[src/rtl/ds_pkg.sv]
// Shared definitions for the sinc2 delta-sigma decimator: default ratio,
// output-width rule and the output-state enum.
package ds_pkg;

    localparam int OSR_DEFAULT = 64;

    // Output width: W bits hold 0..OSR^2 exactly (OSR=64 gives W=13).
    function automatic int calc_w(input int osr);
        return 2 * $clog2(osr) + 1;
    endfunction

    typedef enum logic {
        FILL = 1'b0,
        RUN  = 1'b1
    } state_e;

endpackage

[src/rtl/ds_decimator_if.sv]
// Bitstream input and decimated-sample output bundle for ds_decimator.
interface ds_decimator_if
    import ds_pkg::*;
#(
    parameter int W = calc_w(OSR_DEFAULT)
);

    logic         BIT_IN;
    logic         BIT_EN;
    logic         READY;
    logic [W-1:0] DATA;
    logic         VALID;
    logic         OVERRUN;

    // master drives the bitstream and consumes samples; slave is the decimator.
    modport master (
        output BIT_IN, BIT_EN, READY,
        input  DATA, VALID, OVERRUN
    );

    modport slave (
        input  BIT_IN, BIT_EN, READY,
        output DATA, VALID, OVERRUN
    );

endinterface

[src/rtl/ds_integrator.sv]
// W-bit enabled accumulator with synchronous reset; wraps modulo 2^W.
module ds_integrator
    import ds_pkg::*;
#(
    parameter int W = calc_w(OSR_DEFAULT)
) (
    input  logic         clk,
    input  logic         rst,
    input  logic         en_i,
    input  logic [W-1:0] in_i,
    output logic [W-1:0] acc_o
);

    logic [W-1:0] acc_q;
    logic [W-1:0] acc_d;

    always_comb begin
        acc_d = acc_q;
        if (en_i) begin
            acc_d = acc_q + in_i;
        end
    end

    always_ff @(posedge clk) begin
        if (rst) begin
            acc_q <= '0;
        end else begin
            acc_q <= acc_d;
        end
    end

    assign acc_o = acc_q;

endmodule

[src/rtl/ds_decimator.sv]
// Sinc2 (second-order CIC) decimator: two bit-rate integrators, decimate by
// OSR, two sample-rate combs, and a valid/ready output register with overrun.
module ds_decimator
    import ds_pkg::*;
#(
    parameter int OSR = OSR_DEFAULT
) (
    input  logic          CLK,
    input  logic          RST,
    ds_decimator_if.slave bus
);

    localparam int W  = calc_w(OSR);
    localparam int CW = $clog2(OSR);

    logic [W-1:0]  bit_ext;
    logic [W-1:0]  int1_q;
    logic [W-1:0]  int2_q;

    logic [CW-1:0] cnt_q,     cnt_d;
    logic [W-1:0]  z1_q,      z1_d;
    logic [W-1:0]  z2_q,      z2_d;
    logic [W-1:0]  data_q,    data_d;
    logic          valid_q,   valid_d;
    logic          overrun_q, overrun_d;
    state_e        state_q,   state_d;

    logic          frame_end;
    logic          load;
    logic          xfer;
    logic [W-1:0]  samp;
    logic [W-1:0]  comb1;
    logic [W-1:0]  comb2;

    assign bit_ext = {{(W-1){1'b0}}, bus.BIT_IN};

    ds_integrator #(.W(W)) u_int1 (
        .clk   (CLK),
        .rst   (RST),
        .en_i  (bus.BIT_EN),
        .in_i  (bit_ext),
        .acc_o (int1_q)
    );

    ds_integrator #(.W(W)) u_int2 (
        .clk   (CLK),
        .rst   (RST),
        .en_i  (bus.BIT_EN),
        .in_i  (int1_q),
        .acc_o (int2_q)
    );

    // Sample the second integrator's post-update value, then comb twice.
    assign samp      = int2_q + int1_q;
    assign comb1     = samp - z1_q;
    assign comb2     = comb1 - z2_q;
    assign frame_end = bus.BIT_EN && (cnt_q == CW'(OSR - 1));
    assign xfer      = valid_q && bus.READY;
    assign load      = frame_end && (state_q == RUN);

    always_comb begin
        cnt_d     = cnt_q;
        z1_d      = z1_q;
        z2_d      = z2_q;
        state_d   = state_q;
        data_d    = data_q;
        valid_d   = valid_q;
        overrun_d = 1'b0;

        if (bus.BIT_EN) begin
            cnt_d = cnt_q + CW'(1);
        end

        if (frame_end) begin
            z1_d    = samp;
            z2_d    = comb1;
            state_d = RUN;
        end

        // The first frame only primes the combs; its result is dropped.
        if (load) begin
            data_d    = comb2;
            valid_d   = 1'b1;
            overrun_d = valid_q && !bus.READY;
        end else if (xfer) begin
            valid_d = 1'b0;
        end
    end

    always_ff @(posedge CLK) begin
        if (RST) begin
            cnt_q     <= '0;
            z1_q      <= '0;
            z2_q      <= '0;
            state_q   <= FILL;
            data_q    <= '0;
            valid_q   <= 1'b0;
            overrun_q <= 1'b0;
        end else begin
            cnt_q     <= cnt_d;
            z1_q      <= z1_d;
            z2_q      <= z2_d;
            state_q   <= state_d;
            data_q    <= data_d;
            valid_q   <= valid_d;
            overrun_q <= overrun_d;
        end
    end

    assign bus.DATA    = data_q;
    assign bus.VALID   = valid_q;
    assign bus.OVERRUN = overrun_q;

endmodule

[src/flat_wrapper.sv]
// flat-port wrapper written by rule: the top's interface ports become plain ports
module ds_decimator_flat import ds_pkg::*;
#(
    parameter int OSR = OSR_DEFAULT
)
  (CLK, RST, bus_BIT_IN, bus_BIT_EN, bus_READY, bus_DATA, bus_VALID, bus_OVERRUN);
  ds_decimator_if bus_i ();
  input  logic CLK;
  input  logic RST;
  input wire logic [$bits(bus_i.BIT_IN)-1:0] bus_BIT_IN;
  input wire logic [$bits(bus_i.BIT_EN)-1:0] bus_BIT_EN;
  input wire logic [$bits(bus_i.READY)-1:0] bus_READY;
  output wire logic [$bits(bus_i.DATA)-1:0] bus_DATA;
  output wire logic [$bits(bus_i.VALID)-1:0] bus_VALID;
  output wire logic [$bits(bus_i.OVERRUN)-1:0] bus_OVERRUN;
  assign bus_i.BIT_IN = bus_BIT_IN;
  assign bus_i.BIT_EN = bus_BIT_EN;
  assign bus_i.READY = bus_READY;
  assign bus_DATA = bus_i.DATA;
  assign bus_VALID = bus_i.VALID;
  assign bus_OVERRUN = bus_i.OVERRUN;
  ds_decimator #(.OSR(OSR)) u_core (.CLK(CLK), .RST(RST), .bus(bus_i));
endmodule
[config.mk]
export PLATFORM = asap7
export DESIGN_NAME = ds_decimator_flat
export DESIGN_NICKNAME = d
export VERILOG_FILES = /design/src/rtl/ds_pkg.sv /design/src/rtl/ds_decimator_if.sv /design/src/rtl/ds_integrator.sv /design/src/rtl/ds_decimator.sv /design/src/flat_wrapper.sv
export SDC_FILE = /design/constraint.sdc
export NUM_CORES = 1
export LEC_CHECK = 0
export BUFFER_PORTS_ARGS = -buffer_cell BUFx2_ASAP7_75t_R
export CAP_MARGIN = 0
export CORE_MARGIN = 3
export CORE_UTILIZATION = 48
export CORNER = TC
export DETAILED_ROUTE_END_ITERATION = 10
export MAX_ROUTING_LAYER = M5
export PLACE_DENSITY = 0.69
export SKIP_CTS_REPAIR_TIMING = 1
export SLEW_MARGIN = 20
export SYNTH_ARGS = -nofsm -noshare
export SYNTH_HDL_FRONTEND = slang
export SYNTH_SLANG_ARGS = --single-unit
[constraint.sdc]
# times in ps, capacitances in fF
create_clock -name CLK -period 760 [get_ports CLK]
set_clock_uncertainty 5 [all_clocks]
set_input_delay 114 -clock CLK [delete_from_list [all_inputs] [get_ports CLK]]
set_output_delay 114 -clock CLK [all_outputs]
set_load 1 [all_outputs]
==> qor.csv, run 1 <==
stage;metric;value;unit
status;status;completed;
critical_path;cpMostUsedCell;FAx1;
timing;drv_slew;0;
place;gp_congestion;0.599;
timing;fin_ws;55.8;ps
clock_network;clock-sinks;74;
grt;grt_pass1_vias;4520;
critical_path;crit_type;flop to flop;
grt;grt_pass1_wl;2080;microns
grt;track_usage;5.72;%
clock_network;cts_buffer_depth;2;
timing;hold_viol;0;
detailed_routing;drtIter0Drc;115;
floorplan;pin_count;20;
timing;setup_tns;0;ps
synthesis;synth_top_area_cell;DFFHQNx1;
critical_path;crit_buf_inv;7;
synthesis;yosysSeqAreaShare;27.7;%
critical_path;start_kind;flop;
final_layout;fillers;786;
final_layout;antenna_cells;0;
floorplan;core;158;sq um
synthesis;synth_area;77.9;sq um
detailed_routing;via_per_inst;7.31;
place;dpl_cell_area;79.3;sq um
detailed_routing;post_drt_wl_per_cell;1.82;microns
timing;timing.fmax;1.42;GHz
timing;hold_ws;61.5;ps
timing;fin_crit_sh;92.7;%
synthesis;synth_seq_cells;74;
synthesis;yosys_warnings;1;
grt;grt-ovfl-total;0;
floorplan;die_h;18.7;microns
clock_network;h-tree-depth;3;
critical_path;required;808;ps
final_layout;drive_above_1_share;40.6;%
clock_network;cts_buffers;9;
synthesis;syn_inst;603;
timing;worst_slew_pin_slew;223;ps
synthesis;yosys-top-cells-area;DFFHQNx1, OA211x2, XNOR2x2;
synthesis;synth_ff_type;DFFHQNx1;
detailed_routing;postRouteWirelength;1270;microns
detailed_routing;first_pass_iters;4;
power;vdd_drop_max;1.05;mV
clock_network;clkTransAtPathRegs;26;ps
critical_path;slowest_stage;FAx1;
timing;slew_headroom;30.4;%
synthesis;synth_nets;618;
power;p_per_area;3250;mW/mm^2
place;place_inst;680;
detailed_routing;drc;0;
critical_path;path_delay_family;adder cells;
timing;rsz0062_at_grt;no;
synthesis;syn_avg_cell_area;0.129;sq um
clock_network;tritoncts;done;
detailed_routing;final_antenna_net_count;0;
clock_network;clk_latency;65;ps
grt;grt_max_degree;71;
floorplan;die_area;351;sq um
synthesis;async_reset_ff_share;0;%
critical_path;cp_max_fo;5;
synthesis;synth_top_area_share;27.7;%
place;dp_hpwl;929;microns
floorplan;placementRows;46;
place;pre_cts_slack;54.1;ps
timing;setup_violations;0;
power;p_leak;0.0772;uW
final_layout;fin_area;81.9;sq um
place;io_buffers;19;
final_layout;areaGrowthSynthToFinish;5.11;%
final_layout;nets;614;
critical_path;crit_arrival;752;ps
timing;period_minus_slack;704;ps
critical_path;max_stage_delay;92;ps
floorplan;die_w;18.7;microns
job;max_cap_violations;0;
detailed_routing;vias;5089;
critical_path;worstSetupEndpointType;flop;
floorplan;initial_utilization;49.4;%
final_layout;fin_cells;696;
hold_path;holdCritPathClass;flop to flop;
clock_network;cts-root-buf;BUFx4;
critical_path;path_cells;INVx1 -> FAx1 -> BUFx3 -> FAx1 -> INVx1 -> FAx1 -> INVx1 -> FAx1 -> FAx1 -> INVx1 -> FAx1 -> INVx1 -> FAx1 -> FAx1 -> INVx1 -> MAJx2 -> MAJx2 -> AO22x1 -> OA222x2 -> OR3x1;
synthesis;synth_cell_types;42;
[area by class of cell]
class	instances	area [sq um]	area share (%)
Clock inverter	3	0.467	0.570
Sequential cell	74	21.6	26.4
Tap cell	92	2.68	3.28
Timing Repair Buffer	27	2.08	2.55
Clock buffer	13	2.07	2.53
Multi-Input combinational cell	432	50.5	61.8
Inverter	55	2.42	2.96
[through the flow]
stage               power, uW  util, %
finish                    266     51.9
global route              273     51.9
CTS                       267     51.9
detailed placement        170     50.3
global placement          170     50.3
floorplan                 167        -
[cells by family after synthesis]
logic type / count (synthesis) / share of synthesized area [%]
AOI/OAI and AO/OA: 154 / 25.0
xor gates and xnor gates: 58 / 11.9
buffers and inverters: 97 / 7.38
DFF: 74 / 27.7
adders and majority gates: 24 / 4.98
and+or+nand+nor: 196 / 23.0
[cell usage in the layout (no fill, tap or decap), drive strengths merged, types with 2 or more instances in the layout]
cell,instances
AO22,2
OA222,2
OAI21,16
OA211,55
AOI211,5
AND2,25
AND5,2
OA21,16
OR2,14
NOR2,18
AOI22,2
INV,57
AO32,3
AOI21,5
FA,10
AND3,25
XNOR2,36
OR4,10
OA33,2
AND4,9
AOI221,2
AO221,5
MAJ,14
OA22,3
NAND2,53
XOR2,22
NOR3,4
OAI22,3
OR5,2
BUF,40
AO21,21
OR3,33
DFFHQN,74
AO211,2
AO31,7
[Yosys cell counts, types with 3 or more instances]
master and number:
OAI21x1 16, AO221x1 5, AO32x1 3, OA211x2 55, AO21x1 21, XOR2x2 22, FAx1 10, AND2x2 25
AND3x1 25, OA21x2 16, BUFx2 35, DFFHQNx1 74, OAI22x1 3, INVx1 55, OR3x1 33, AND4x1 9
NOR2x1 18, OR2x2 14, BUFx3 3, NOR3x1 4, AOI211x1 5, MAJx2 14, OA22x2 3, AOI21x1 5
XNOR2x2 36, NAND2x1 53, AO31x2 7, OR4x1 10
[tightest hold or removal path: stages, from the launching register on]
cell and delay [ps]:
DFFHQNx1 56, OAI21x1 9, AND3x1 17
[power breakdown]
part | internal, uW | leakage [uW] | switching (uW)
combinational | 21.4 | 0.0577 | 23.2
sequential | 117 | 0.0163 | 3.92
clock | 56.2 | 0.00318 | 44.6
[layer usage]
| layer | vias up | global-route usage [%] | routed length, microns |
|---|---|---|---|
| M1 | 2085 | - | - |
| M2 | 2807 | 10.1 | 562 |
| M3 | 177 | 8.75 | 609 |
| M4 | 20 | 0.741 | 60 |
| M5 | 0 | 1.59 | 33 |
| M6 | 0 | - | 0 |
| M7 | - | - | 0 |
[flip-flops by register name, indices dropped and copies added, names as in the netlist]
register,count
u_core.bus.DATA,13
u_core.u_int1.acc_o,13
u_core.u_int2.acc_o,13
u_core.z1_q,13
u_core.z2_q,13
u_core.cnt_q,6
u_core.bus.OVERRUN,1
u_core.bus.VALID,1
u_core.state_q,1
[final timing paths]
path / start / to / slack (ps) / depth (start not counted)
max: u_core.u_int2.acc_o[1] / u_core.bus.DATA[11] / 56 / 20
min: u_core.cnt_q[3] / u_core.cnt_q[3] / 61 / 2
max reg2reg: u_core.u_int2.acc_o[1] / u_core.bus.DATA[11] / 56 / 20
min reg2reg: u_core.cnt_q[3] / u_core.cnt_q[3] / 61 / 2
Note: power is estimated with default switching activity, not from simulation.
==> inputs of run 2 (changes only) <==
CORE_ASPECT_RATIO = 0.9   (was unset)
HOLD_SLACK_MARGIN = 12.0   (was unset)
==> run 2 against run 1 <==
Against the previous run: power shrank 4.2%; non-clock buffer count unchanged; clock power down 11%; die area is essentially flat; first-iteration DRC count grew 28%; sequential cell count is the same; highest routed layer unchanged.
==> qor.csv, run 2 (synthesis gave the netlist of run 1 again) <==
stage;metric;value;unit
status;status;completed;
critical_path;cp_max_fo;5;
timing;fin_crit_sh;92.8;%
floorplan;core;155;sq um
place;dp_hpwl;945;microns
timing;hold_viol;0;
detailed_routing;drtIter0Drc;147;
timing;timing.fmax;1.42;GHz
detailed_routing;first_pass_iters;4;
job;max_cap_violations;0;
floorplan;pin_count;20;
timing;worst_slew_pin_slew;219;ps
power;p_per_area;3130;mW/mm^2
final_layout;multi_input_area;50.5;sq um
power;intPower;178;uW
clock_network;clkTransAtPathRegs;29;ps
clock_network;clock-sinks;74;
critical_path;crit_type;flop to flop;
critical_path;required;809;ps
grt;grt_pass1_wl;2130;microns
grt;grt_max_degree;71;
timing;rsz0062_at_grt;no;
power;pwr-share-comb;17.6;%
place;io_buffers;19;
final_layout;layout_common_cells;DFFHQNx1, OA211x2, INVx1;
detailed_routing;postRouteWirelength;1290;microns
timing;setup_tns;0;ps
detailed_routing;drc;0;
floorplan;die_w;19.4;microns
grt;track_usage;5.79;%
floorplan;die_h;18.1;microns
detailed_routing;post_drt_wl_per_cell;1.86;microns
final_layout;drive_above_1_share;40.6;%
floorplan;die_area;351;sq um
timing;period_minus_slack;706;ps
grt;grt-ovfl-total;0;
hold_path;holdCritPathClass;flop to flop;
clock_network;cts_buffers;9;
final_layout;antenna_cells;0;
final_layout;fillers;829;
critical_path;crit_arrival;755;ps
timing;drv_slew;0;
clock_network;tritoncts;done;
final_layout;areaGrowthSynthToFinish;4.76;%
grt;grt_pass1_vias;4617;
final_layout;utilization;52.5;%
power;swShare;30.1;%
power;seqPwrFrac;47.4;%
clock_network;cts-root-buf;BUFx4;
clock_network;clk_latency;66;ps
final_layout;final_common_cell;DFFHQNx1;
timing;setup_violations;0;
clock_network;cts_buffer_depth;2;
detailed_routing;via_per_inst;7.37;
final_layout;ff_latch_area;21.6;sq um
clock_network;h-tree-depth;3;
place;gp_congestion;0.594;
final_layout;nets;614;
critical_path;start_kind;flop;
power;power.switching;76.8;uW
critical_path;worstSetupEndpointType;flop;
detailed_routing;vias;5088;
detailed_routing;final_antenna_net_count;0;
timing;slew_headroom;31.6;%
power;p_leak;0.0767;uW
floorplan;placementRows;43;
floorplan;initial_utilization;50.1;%
power;pwr-share-clk;35.1;%
power;vdd_drop_max;1.14;mV
[run 2: area by class of cell]
type	instances	share of cell area (%)
Timing Repair Buffer	27	2.56
Sequential cell	74	26.5
Multi-Input combinational cell	432	62.0
Clock inverter	6	1.32
Inverter	55	2.97
Clock buffer	10	1.66
Tap cell	86	3.07
[run 2: power by group through the flow]
stage	clock [uW]	combinational, uW	sequential (uW)
floorplan	0	43.5	124
global placement	0	44.1	126
detailed placement	0	44.8	126
CTS	90.7	44.8	121
global route	94.5	46.9	121
finish	89.4	44.8	121
[run 2: worst max-delay path, cell delays in order, from the launching register on]
cell and delay, ps:
DFFHQNx1 72, INVx1 24, FAx1 57, BUFx3 30, FAx1 22, INVx1 17, FAx1 28, INVx1 19
FAx1 91, FAx1 37, INVx1 20, FAx1 24, INVx1 18, FAx1 40, FAx1 38, INVx1 20
MAJx2 29, MAJx2 30, AO22x1 25, OA222x2 33, OR3x1 16
[run 2: worst paths after layout]
| check | startpoint | endpoint | slack [ps] | cells after the start |
|---|---|---|---|---|
| min | u_core.cnt_q[3] | u_core.cnt_q[3] | 62 | 2 |
| max reg2reg | u_core.u_int2.acc_o[1] | u_core.bus.DATA[11] | 54 | 20 |
| max | u_core.u_int2.acc_o[1] | u_core.bus.DATA[11] | 54 | 20 |
| min reg2reg | u_core.cnt_q[3] | u_core.cnt_q[3] | 62 | 2 |
[run 2: metal layers]
metal,track usage [%],wire length [microns],up-vias
M1,-,-,2085
M2,10.6,586,2844
M3,8.49,616,150
M4,1.58,71,9
M5,0.789,12,0
M6,-,0,0
M7,-,0,-
[run 2: per-stage QoR]
step | worst slack, ps | hold WS [ps] | instances | cell area [sq um] | total power [uW]
CTS | 50.5 | 60.1 | 690 | 81.6 | 256
floorplan | 14.9 | 59.2 | 603 | 77.9 | 167
global route | 23.9 | 56.8 | 690 | 81.6 | 262
finish | 54.4 | 61.9 | 690 | 81.6 | 255
detailed placement | 53.4 | 61.6 | 674 | 79.1 | 171
global placement | 70.4 | 60.5 | 674 | 79.1 | 170
